**src/rtl/prml_read_ctrl.sv**
```systemverilog
// prml_read_ctrl
// ---------------------------------------------------------------------------
// Read-channel sequencer for the serial PRML Viterbi decoder path.
// A start command clears the decoder. The block then hunts the decoded bit
// stream for a sync word and frames PAYLOAD_LEN payload bits to downstream
// logic while it counts decoder error flags. It finishes in DONE, or in FAIL
// on a sync timeout or on too many errors, and waits there for the host.
//
// Ports
//   clock       system clock
//   reset       synchronous, active-low reset
//   start       begin a sector read (honoured in IDLE, DONE, FAIL)
//   abort       return to IDLE from any state (beats start and bit_valid)
//   bit_valid   one-cycle strobe per decoded bit
//   bit_in      decoded bit, qualified by bit_valid
//   err_in      decoder error flag, qualified by bit_valid
//   dec_clear   held high while the decoder is being cleared
//   busy        high in CLEAR, HUNT, PAYLOAD
//   sync_found  one-cycle pulse on a sync match
//   data_valid  one-cycle strobe per forwarded payload bit
//   data_out    payload bit, qualified by data_valid
//   bit_count   payload bits forwarded this sector
//   err_count   payload error flags this sector (saturating)
//   done        level, sector completed cleanly
//   fail        level, sync timeout or error limit
//   state_dbg   current FSM state encoding, for debug and checkers
//
// Handshake: there is no back-pressure. An input bit is transferred on any
// clock edge where bit_valid=1 and is consumed or dropped in that cycle.
// Every output is registered. data_valid and sync_found are single-cycle
// strobes that appear one cycle after the bit that caused them.
// ---------------------------------------------------------------------------
module prml_read_ctrl #(
   parameter int                SYNC_W       = 8,
   parameter logic [SYNC_W-1:0] SYNC_PATTERN = 8'hA5,
   parameter int                HUNT_MAX     = 256,
   parameter int                PAYLOAD_LEN  = 64,
   parameter int                ERR_MAX      = 4,
   parameter int                CLEAR_CYC    = 4,
   parameter int                CNT_W        = 10,
   parameter int                ERR_W        = 4
) (
   input  logic             clock,
   input  logic             reset,
   input  logic             start,
   input  logic             abort,
   input  logic             bit_valid,
   input  logic             bit_in,
   input  logic             err_in,
   output logic             dec_clear,
   output logic             busy,
   output logic             sync_found,
   output logic             data_valid,
   output logic             data_out,
   output logic [CNT_W-1:0] bit_count,
   output logic [ERR_W-1:0] err_count,
   output logic             done,
   output logic             fail,
   output logic [2:0]       state_dbg
);

   localparam logic [CNT_W-1:0] HUNT_LIMIT = CNT_W'(HUNT_MAX);
   localparam logic [CNT_W-1:0] SYNC_MIN   = CNT_W'(SYNC_W);
   localparam logic [CNT_W-1:0] PAY_LIMIT  = CNT_W'(PAYLOAD_LEN);
   localparam logic [CNT_W-1:0] CLEAR_LAST = CNT_W'(CLEAR_CYC - 1);
   localparam logic [ERR_W-1:0] ERR_LIMIT  = ERR_W'(ERR_MAX);
   localparam logic [ERR_W-1:0] ERR_SAT    = '1;

   typedef enum logic [2:0] {
      S_IDLE    = 3'd0,
      S_CLEAR   = 3'd1,
      S_HUNT    = 3'd2,
      S_PAYLOAD = 3'd3,
      S_DONE    = 3'd4,
      S_FAIL    = 3'd5
   } state_t;

   state_t            state_q, state_d;
   logic [SYNC_W-1:0] sreg_q, sreg_nxt;
   logic [CNT_W-1:0]  hunt_cnt_q, hunt_nxt;
   logic [CNT_W-1:0]  clr_cnt_q;
   logic [CNT_W-1:0]  bit_nxt;
   logic [ERR_W-1:0]  err_nxt;

   logic launch, hunt_step, sync_hit, hunt_timeout;
   logic take_bit, err_limit, pay_full;

   logic dec_clear_d, busy_d, sync_found_d, data_valid_d, data_out_d;
   logic done_d, fail_d;

   // -----------------------------------------------------------------------
   // Qualified events. abort masks everything, so counters hold on abort.
   // -----------------------------------------------------------------------
   assign sreg_nxt  = {sreg_q[SYNC_W-2:0], bit_in};
   assign hunt_nxt  = hunt_cnt_q + CNT_W'(1);
   assign bit_nxt   = bit_count + CNT_W'(1);
   assign err_nxt   = (err_in && (err_count != ERR_SAT)) ? err_count + ERR_W'(1)
                                                         : err_count;

   assign launch    = !abort && start &&
                      (state_q == S_IDLE || state_q == S_DONE || state_q == S_FAIL);
   assign hunt_step = !abort && (state_q == S_HUNT) && bit_valid;
   // The match is qualified by the bit count so that the zero-filled shift
   // register cannot alias a pattern before SYNC_W real bits have arrived.
   assign sync_hit     = hunt_step && (sreg_nxt == SYNC_PATTERN) && (hunt_nxt >= SYNC_MIN);
   assign hunt_timeout = hunt_step && (hunt_nxt >= HUNT_LIMIT);
   assign take_bit     = !abort && (state_q == S_PAYLOAD) && bit_valid;
   assign err_limit    = take_bit && (err_nxt >= ERR_LIMIT);
   assign pay_full     = take_bit && (bit_nxt >= PAY_LIMIT);

   // -----------------------------------------------------------------------
   // State register
   // -----------------------------------------------------------------------
   always_ff @(posedge clock) begin
      if (!reset) state_q <= S_IDLE;
      else        state_q <= state_d;
   end

   // -----------------------------------------------------------------------
   // Next-state logic
   // -----------------------------------------------------------------------
   always_comb begin
      state_d = state_q;
      if (abort) begin
         state_d = S_IDLE;
      end else begin
         case (state_q)
            S_IDLE, S_DONE, S_FAIL: if (start) state_d = S_CLEAR;
            S_CLEAR:   if (clr_cnt_q == CLEAR_LAST) state_d = S_HUNT;
            // A match on the final allowed bit takes priority over timeout.
            S_HUNT: begin
               if (sync_hit)          state_d = S_PAYLOAD;
               else if (hunt_timeout) state_d = S_FAIL;
            end
            // Reaching the error limit on the last bit still counts as a failure.
            S_PAYLOAD: begin
               if (err_limit)     state_d = S_FAIL;
               else if (pay_full) state_d = S_DONE;
            end
            default: state_d = S_IDLE;
         endcase
      end
   end

   // -----------------------------------------------------------------------
   // Output logic. Levels follow the next state, so they are registered
   // and change on the same edge as the state.
   // -----------------------------------------------------------------------
   always_comb begin
      dec_clear_d  = (state_d == S_CLEAR);
      busy_d       = (state_d == S_CLEAR) || (state_d == S_HUNT) || (state_d == S_PAYLOAD);
      done_d       = (state_d == S_DONE);
      fail_d       = (state_d == S_FAIL);
      sync_found_d = sync_hit;
      data_valid_d = take_bit;
      data_out_d   = take_bit ? bit_in : data_out;
   end

   // -----------------------------------------------------------------------
   // Registered outputs and datapath counters
   // -----------------------------------------------------------------------
   always_ff @(posedge clock) begin
      if (!reset) begin
         dec_clear  <= 1'b0;
         busy       <= 1'b0;
         sync_found <= 1'b0;
         data_valid <= 1'b0;
         data_out   <= 1'b0;
         done       <= 1'b0;
         fail       <= 1'b0;
         bit_count  <= '0;
         err_count  <= '0;
         sreg_q     <= '0;
         hunt_cnt_q <= '0;
         clr_cnt_q  <= '0;
      end else begin
         dec_clear  <= dec_clear_d;
         busy       <= busy_d;
         sync_found <= sync_found_d;
         data_valid <= data_valid_d;
         data_out   <= data_out_d;
         done       <= done_d;
         fail       <= fail_d;
         if (launch) begin
            bit_count  <= '0;
            err_count  <= '0;
            sreg_q     <= '0;
            hunt_cnt_q <= '0;
            clr_cnt_q  <= '0;
         end else begin
            if (!abort && state_q == S_CLEAR) clr_cnt_q <= clr_cnt_q + CNT_W'(1);
            if (hunt_step) begin
               sreg_q     <= sreg_nxt;
               hunt_cnt_q <= hunt_nxt;
            end
            if (take_bit) begin
               bit_count <= bit_nxt;
               err_count <= err_nxt;
            end
         end
      end
   end

   assign state_dbg = state_q;

endmodule

```
**config.mk**
```make
export PLATFORM = asap7
export DESIGN_NAME = prml_read_ctrl
export DESIGN_NICKNAME = d
export VERILOG_FILES = /design/src/rtl/prml_read_ctrl.sv
export SDC_FILE = /design/constraint.sdc
export NUM_CORES = 1
export LEC_CHECK = 0
export BUFFER_PORTS_ARGS = -buffer_cell BUFx2_ASAP7_75t_R
export CORE_MARGIN = 1
export CORE_UTILIZATION = 53
export CORNER = TC
export DETAILED_ROUTE_END_ITERATION = 16
export GPL_TIMING_DRIVEN = 0
export PLACE_DENSITY_LB_ADDON = 0.08
export SLEW_MARGIN = 5
export SYNTH_ARGS = -nofsm -noshare
export SYNTH_HDL_FRONTEND = slang
export SYNTH_SLANG_ARGS = --single-unit
export TNS_END_PERCENT = 20
```
**constraint.sdc**
```tcl
# times in ps, capacitances in fF
create_clock -name clock -period 310 [get_ports clock]
set_input_delay 31 -clock clock [delete_from_list [all_inputs] [get_ports clock]]
set_output_delay 31 -clock clock [all_outputs]
set_load 2 [all_outputs]
```
Yosys cells after proc, flatten, opt, wreduce, memory -nomap -nowiden
Cells that the tools add are included.
Word-level totals
  register bits: 51
  word-level logic and storage cells: 65
Cells by class
  add/sub/neg operators: 4
  magnitude comparators: 4
  eq/ne operators: 13
  muxes and demuxes: 9
  bitwise operators: 1
  reduce and logical (&&, ||, !) cells: 21
Operator list (number)
  adder 10 x 1 -> 10 bit (second input constant): 3
  2-to-1 mux 3 bit: 7
  logical AND 1 bit: 13
  == test 3 x 2 -> 1 bit (second input constant): 4
  == test 3 bit (second input constant): 4
  one-hot mux 3 bit (4 select lines): 1
  == test 10 x 2 -> 1 bit (second input constant): 1
  >= comparator 10 x 4 -> 1 bit (second input constant): 1
  >= comparator 10 x 7 -> 1 bit (second input constant): 1
  >= comparator 10 x 9 -> 1 bit (second input constant): 1
  == test 8 bit (second input constant): 1
  == test 3 x 1 -> 1 bit (second input constant): 2
  adder 4 x 1 -> 4 bit (second input constant): 1
  >= comparator 4 x 3 -> 1 bit (second input constant): 1
  logical OR 1 bit: 4
  2-to-1 mux 4 bit: 1
  != test 4 bit (second input constant): 1
  logical NOT 3 bit: 1
  OR reduction 3 bit: 1
  OR reduction 2 bit: 1
  logical NOT 1 bit: 1
  NOT 1 bit: 1

Longest topological paths before layout
Gate-level depths: netlist of the first run.
  word-level depth: 11
  mapped depth: 7

Least setup slack after synthesis of the first run
No wires, ideal clock.
  kind: register to register
  from: reg state_q[2], in the netlist state_dbg[2]
  to: reg clr_cnt_q[9]
  setup time: 17.2 ps
  arrival time: 309.7 ps
  data required time: 292.8 ps
  path slack: -16.8 ps
  stages on the path, launching flop included: 8
  path buffers: 1
  path through: DFFHQNx1 > BUFx4f > INVx3 > OR5x1 > OR5x1 > OR4x1 > XOR2x2 > AND2x2
Between the ends
  longest elaborated chain between the ends: 5
  elaborated cells between the ends (all ways): 9
  those cells by class: 3 x eq/ne; 6 x reduce/logical
RTL lines
  start: declaration: line 78  | state_t state_q, state_d;
  start signal: assignment: line 116  | else state_q <= state_d;
  == test 3 bit / logical NOT 3 bit (equally long branches): line 101  | (state_q == S_IDLE || state_q == S_DONE || state_q == S_FAIL);
  logical OR 1 bit (2 in a row): line 101
  logical AND 1 bit: line 100  | assign launch = !abort && start &&
  OR reduction 2 bit (no line)
  end signal: assignment: line 191  | if (!abort && state_q == S_CLEAR) clr_cnt_q <= clr_cnt_q + CNT_W'(1);
  end: declaration: line 81  | logic [CNT_W-1:0] clr_cnt_q;
Parallel ways exist; a longest one is shown, timed or not.
A chain may end at the register's enable or synchronous reset.

Final worst setup path of the first run
  from: reg state_q[2], in the netlist state_dbg[2]
  to: reg clr_cnt_q[8]
The elaborated chain is that of the path after synthesis.

==> flow_metrics.env, run 1 <==
export IMPL_max_freq_ghz=3.24
export IMPL_layout_min_cycle_time_ps=309
export IMPL_dr_pass1_iters=4
export IMPL_synth_fa_ha_area_frac=0
export IMPL_synth_warning_count=1
export IMPL_cts_tree="built"
export IMPL_synth_nets=283
export IMPL_nFillCells=377
export IMPL_synth_xor_area_frac=0.0543
export IMPL_drc=0
export IMPL_fp_dieW_um=10.2
export IMPL_crit_path_frequent_cell="OR5x1"
export IMPL_finalNetCount=335
export IMPL_whs_ps=10.3
export IMPL_dieHeight_um=10.2
export IMPL_grt_pass1_wl_um=996
export IMPL_ant_nets=0
export IMPL_start_util=0.559
export IMPL_num_vias=2490
export IMPL_synth_seq_cells=51
export IMPL_crit_path_end_kind="register"
export IMPL_drt_m2_wl_um=260
export IMPL_path_class="reg2reg"
export IMPL_htreeDepth=2
export IMPL_grt_total_usage=0.0762
export IMPL_finalHoldViolations=0
export IMPL_dp_cells=364
export IMPL_die_area_um2=104
export IMPL_total_leakage_power_nw=41.8
export IMPL_grt_ovfl_total=0
export IMPL_p_per_area_nw_per_um2=7470
export IMPL_gp_congestion=0.538
export IMPL_slew_viol_final=0
export IMPL_crit_arrival_ps=354
export IMPL_drv_cap=0
export IMPL_synth_compound_area_share=0.119
export IMPL_cts_sinks=51
export IMPL_critPathMaxFanout=6
export IMPL_status="completed"
export IMPL_cp_data_required_time_ps=355
export IMPL_min_path_type="in2reg"
export IMPL_dp_hpwl_um=432
export IMPL_synthSimpleGateAreaFrac=0.336
export IMPL_cpMaxStageDelayCell="DFFHQNx1"
export IMPL_rsz0062_at_grt="true"
export IMPL_syn_to_final_growth_pct=17.2
export IMPL_worst_slew_pin_slew_ps=65.1
export IMPL_crit_chain="BUFx6f, INVx4, OR5x1, OR5x1, BUFx3, OR3x1, NAND2x1, AND3x1"
export IMPL_clkTransAtPathRegs_ps=48
export IMPL_synth_avg_cell_area_um2=0.128
export IMPL_syn_cell_area_um2=35.4
export IMPL_period_share=0.997
export IMPL_instances_no_fill=387
export IMPL_viasPerCell=6.43
export IMPL_ioPinCount=31
export IMPL_postSynthCellCount=276
export IMPL_drt_wl_total_um=613
export IMPL_yosysUniqueCellTypes=28
export IMPL_reg2reg_slack_ps=1
export IMPL_grt_pass1_vias=2291
export IMPL_synth_comb_area_leader="simple AND/OR/NAND/NOR gates"
export IMPL_n_antenna_cell=0
export IMPL_peakVddDrop_uv=2940
export IMPL_drtIter0Drc=78
export IMPL_fp_coreArea_um2=63.4
export IMPL_m3WireLength_um=275
export IMPL_crit_buf_inv=3
export IMPL_drive_above_1_share=0.368
export IMPL_start_kind="register"
export IMPL_finClkSkew_ps=7.01
export IMPL_ys_seq_area_frac=0.420
export IMPL_max_stage_delay_ps=62
export IMPL_cpLargestDelayFamily="simple AND/OR/NAND/NOR gates"
export IMPL_grt_max_degree=16
export IMPL_cts_root_buffer_cell="BUFx2"
export IMPL_ctsLongestPathBuffers=2
export IMPL_wl_m4_um=62
export IMPL_setup_viol=0
export IMPL_numCtsBuffers=5
export IMPL_slew_headroom=0.797
export IMPL_routedWlPerCell_um=1.58
export IMPL_core_rowCount=29
export IMPL_clk_latency_ps=58
export IMPL_io_buffers=30
worst register-to-register path, stage by stage, from the launching register on:
cell	delay (ps)
DFFHQNx1	62
BUFx6f	23
INVx4	9
OR5x1	52
OR5x1	54
BUFx3	25
OR3x1	33
NAND2x1	13
AND3x1	26
state kept, by name (all words and copies together), names as in the netlist:
name and cells:
bit_count 10, busy 1, clr_cnt_q 10, data_out 1
data_valid 1, dec_clear 1, done 1, err_count 4
fail 1, hunt_cnt_q 10, sreg_q 7, state_dbg 3
sync_found 1
routing by layer:
layer	global-route usage	vias to the layer above	part of all wire
M7	0	-	0
M6	0	0	0
M5	0.0202	0	0.023
M4	0.0314	18	0.10
M3	0.142	114	0.45
M2	0.180	1310	0.42
M1	-	1048	-
layout make-up:
| cell class | count | area, um2 | share of cell area |
|---|---|---|---|
| Tap cell | 58 | 1.69 | 0.0407 |
| Clock inverter | 1 | 0.0729 | 0.00176 |
| Buffer | 9 | 0.802 | 0.0193 |
| Clock buffer | 7 | 0.685 | 0.0165 |
| Multi-Input combinational cell | 176 | 18.1 | 0.435 |
| Timing Repair Buffer | 45 | 3.51 | 0.0846 |
| Sequential cell | 51 | 14.9 | 0.358 |
| Inverter | 40 | 1.85 | 0.0446 |
layout by cell type, fill, tap and decap left out, types with 4 or more instances in the layout:
master	instances
AND2x2	18
XNOR2x2	5
AO221x1	4
AND4x1	8
INVx1	37
NOR2x1	5
OR3x1	17
AND3x1	25
AND5x1	5
AO21x1	4
DFFHQNx1	51
NAND2x1	27
OR4x1	8
OAI21x1	8
OA211x2	14
OR2x2	8
BUFx2	45
BUFx3	11
XOR2x2	7
stage by stage:
stage / setup WS [ps] / utilization / TNS [ps] / power (mW) / cell area (um2)
5_1_grt: -7.58 / 0.655 / -25.6 / 0.317 / 41.5
3_5_place_dp: -26.6 / 0.621 / -38.7 / 0.219 / 39.4
4_1_cts: -0.968 / 0.648 / -0.968 / 0.312 / 41.1
3_3_place_gp: -25.6 / 0.621 / -36.1 / 0.219 / 39.4
2_1_floorplan: -13.9 / - / -13.9 / 0.214 / 35.5
6_report: 0.985 / 0.655 / 0 / 0.310 / 41.5
final timing paths:
check | startpoint | endpoint | depth (start not counted)
setup / recovery | state_dbg[2] | clr_cnt_q[8] | 8
hold / removal | reset | hunt_cnt_q[0] | 3
setup reg to reg | state_dbg[2] | clr_cnt_q[8] | 8
hold reg to reg | clr_cnt_q[5] | clr_cnt_q[5] | 2
power by group:
part	total, mW	switching [mW]	internal, mW
Combinational	0.0165	0.00969	0.00674
Clock	0.0997	0.0624	0.0373
Sequential	0.194	0.000609	0.194
synth_stat cells:
library cell	count	area, um2
DFFHQNx1	51	14.9
AO21x1	4	0.350
OR2x2	8	0.700
XNOR2x2	5	0.802
NOR3x1	2	0.321
AOI211x1	1	0.175
INVx3	2	0.146
XOR2x2	7	1.12
OR3x1	17	1.49
AND3x1	25	2.19
NAND3x1	1	0.160
OAI21x1	8	0.933
NAND2x1	27	2.36
INVx2	1	0.0583
BUFx4f	1	0.117
OR5x1	3	0.350
AND2x2	18	1.57
BUFx2	7	0.510
AND5x1	5	0.583
AND4x1	8	0.816
OR4x1	9	0.919
AO221x1	4	0.583
BUFx3	1	0.0875
OA211x2	14	1.63
AO32x1	2	0.233
INVx1	37	1.62
OA21x2	3	0.306
NOR2x1	5	0.437
cell families after synthesis:
group / count (synthesis)
AND/OR/NAND/NOR: 128
flip-flops: 51
XOR/XNOR: 12
buffers and inverters: 49
AO/OA/AOI/OAI: 36
timing repair:
action / in CTS / in global routing
setup endpoints to repair: 5 / 7
endpoints found under the hold margin: 4 / 2
setup buffers: 8 / 4
pin swaps: 6 / 5
hold buffers: 2 / 1
resized for setup: 1 / 1
Power figures use the tool's default switching activity.
==> inputs of run 2 (changes only) <==
Settings changed: REMOVE_ABC_BUFFERS set to 1.
==> flow_metrics.env, run 2 (synthesis gave the netlist of run 1 again) <==
export IMPL_dp_cells=355
export IMPL_reg_top3="bit_count (10), clr_cnt_q (10), hunt_cnt_q (10)"
export IMPL_gp_congestion=0.539
export IMPL_final_util=0.652
export IMPL_drt_m2_wl_um=244
export IMPL_worst_slew_pin_slew_ps=141
export IMPL_max_freq_ghz=3.23
export IMPL_wl_m4_um=49
export IMPL_ctsLongestPathBuffers=2
export IMPL_status="completed"
export IMPL_min_path_type="in2reg"
export IMPL_cp_data_required_time_ps=354
export IMPL_layout_min_cycle_time_ps=309
export IMPL_drv_cap=0
export IMPL_n_antenna_cell=0
export IMPL_crit_chain="INVx3, OR5x1, OR5x1, OR4x1, XOR2x2, AND2x2"
export IMPL_dr_pass1_iters=3
export IMPL_final_cell_mix="DFFHQNx1, BUFx2, INVx1, NAND2x1, AND3x1"
export IMPL_crit_path_end_kind="register"
export IMPL_grt_ovfl_total=0
export IMPL_syn_to_final_growth_pct=16.6
export IMPL_drtIter0Drc=53
export IMPL_placedInstanceArea_um2=38.6
export IMPL_path_class="reg2reg"
export IMPL_dp_slack_ps=-45.1
export IMPL_fp_coreArea_um2=63.4
export IMPL_slew_viol_final=0
export IMPL_cpLargestDelayFamily="simple AND/OR/NAND/NOR gates"
export IMPL_io_buffers=30
export IMPL_critPathMaxFanout=5
export IMPL_finalPower_uw=304
export IMPL_slew_headroom=0.560
export IMPL_start_util=0.559
export IMPL_fin_ws_ps=0.525
export IMPL_fp_dieW_um=10.2
export IMPL_whs_ps=4.31
export IMPL_period_share=0.998
export IMPL_cpMaxStageDelayCell="DFFHQNx2"
export IMPL_dieHeight_um=10.2
export IMPL_peakVddDrop_uv=2160
export IMPL_drive_above_1_share=0.372
export IMPL_cts_tree="built"
export IMPL_reg2reg_slack_ps=0.5
export IMPL_grt_total_usage=0.0718
export IMPL_finalHoldViolations=0
export IMPL_finalNetCount=329
export IMPL_start_kind="register"
export IMPL_m3WireLength_um=273
export IMPL_cts_sinks=51
export IMPL_numCtsBuffers=5
export IMPL_crit_buf_inv=1
export IMPL_clk_latency_ps=58
export IMPL_m4_usage=0.0282
export IMPL_viasPerCell=6.49
export IMPL_finClkSkew_ps=6.16
export IMPL_fin_setup_tns_ps=0
export IMPL_die_area_um2=104
export IMPL_rsz0062_at_grt="true"
export IMPL_instances_no_fill=381
export IMPL_grt_pass1_vias=2175
export IMPL_gr_usage_m3=0.133
export IMPL_htreeDepth=2
export IMPL_crit_arrival_ps=354
export IMPL_crit_path_frequent_cell="OR5x1"
export IMPL_dp_hpwl_um=403
export IMPL_num_vias=2471
export IMPL_cts_root_buffer_cell="BUFx2"
export IMPL_setup_viol=0
export IMPL_ioPinCount=31
export IMPL_max_stage_delay_ps=72
export IMPL_ant_nets=0
export IMPL_grtUsagem2=0.167
export IMPL_fin_area_um2=41.3
export IMPL_busiest_layer="M2"
export IMPL_drc=0
export IMPL_grt_pass1_wl_um=955
export IMPL_total_leakage_power_nw=41.2
export IMPL_nFillCells=360
export IMPL_layout_commonest_cell="DFFHQNx1"
export IMPL_core_rowCount=29
export IMPL_routedWlPerCell_um=1.54
export IMPL_clkTransAtPathRegs_ps=45
export IMPL_p_per_area_nw_per_um2=7340
export IMPL_drt_wl_total_um=586
export IMPL_grt_max_degree=41
-- run 2: area by class of cell --
class	count	area, um2	area share
Clock buffer	8	0.714	0.0173
Inverter	40	1.82	0.0441
Multi-Input combinational cell	176	18.4	0.446
Sequential cell	51	14.9	0.360
Tap cell	58	1.69	0.0409
Timing Repair Buffer	48	3.79	0.0917
-- run 2: repair_timing --
action,CTS,global route
pin swaps,7,8
endpoints found under the setup margin,11,11
hold buffers,2,0
hold endpoints to repair,4,0
resized for setup,4,4
setup buffers,12,4
-- run 2: power by group --
group / switching (mW) / total, mW / internal, mW
logic: 0.00911 / 0.0146 / 0.00544
registers: 0.000625 / 0.194 / 0.194
clock network: 0.0584 / 0.0947 / 0.0363
total: 0.0682 / 0.304 / 0.235
-- run 2: path summary, 6_finish.rpt --
path                                    from      endpoint  cells past startpoint
worst min-delay path                  bit_in      data_out                      2
worst max-delay path            state_dbg[2]  clr_cnt_q[9]                      6
worst max register to register  state_dbg[2]  clr_cnt_q[9]                      6
worst min register to register  clr_cnt_q[8]  clr_cnt_q[8]                      2
-- run 2: worst reg2reg max path: stages, from the launching register on --
cell and delay (ps):
DFFHQNx2 72, INVx3 11, OR5x1 60, OR5x1 56
OR4x1 45, XOR2x2 35, AND2x2 19
-- run 2: layer usage --
metal / vias to the layer above / share of wire
M6: 0 / 0
M3: 120 / 0.47
M4: 19 / 0.084
M1: 1036 / -
M7: - / 0
M2: 1296 / 0.42
M5: 0 / 0.032
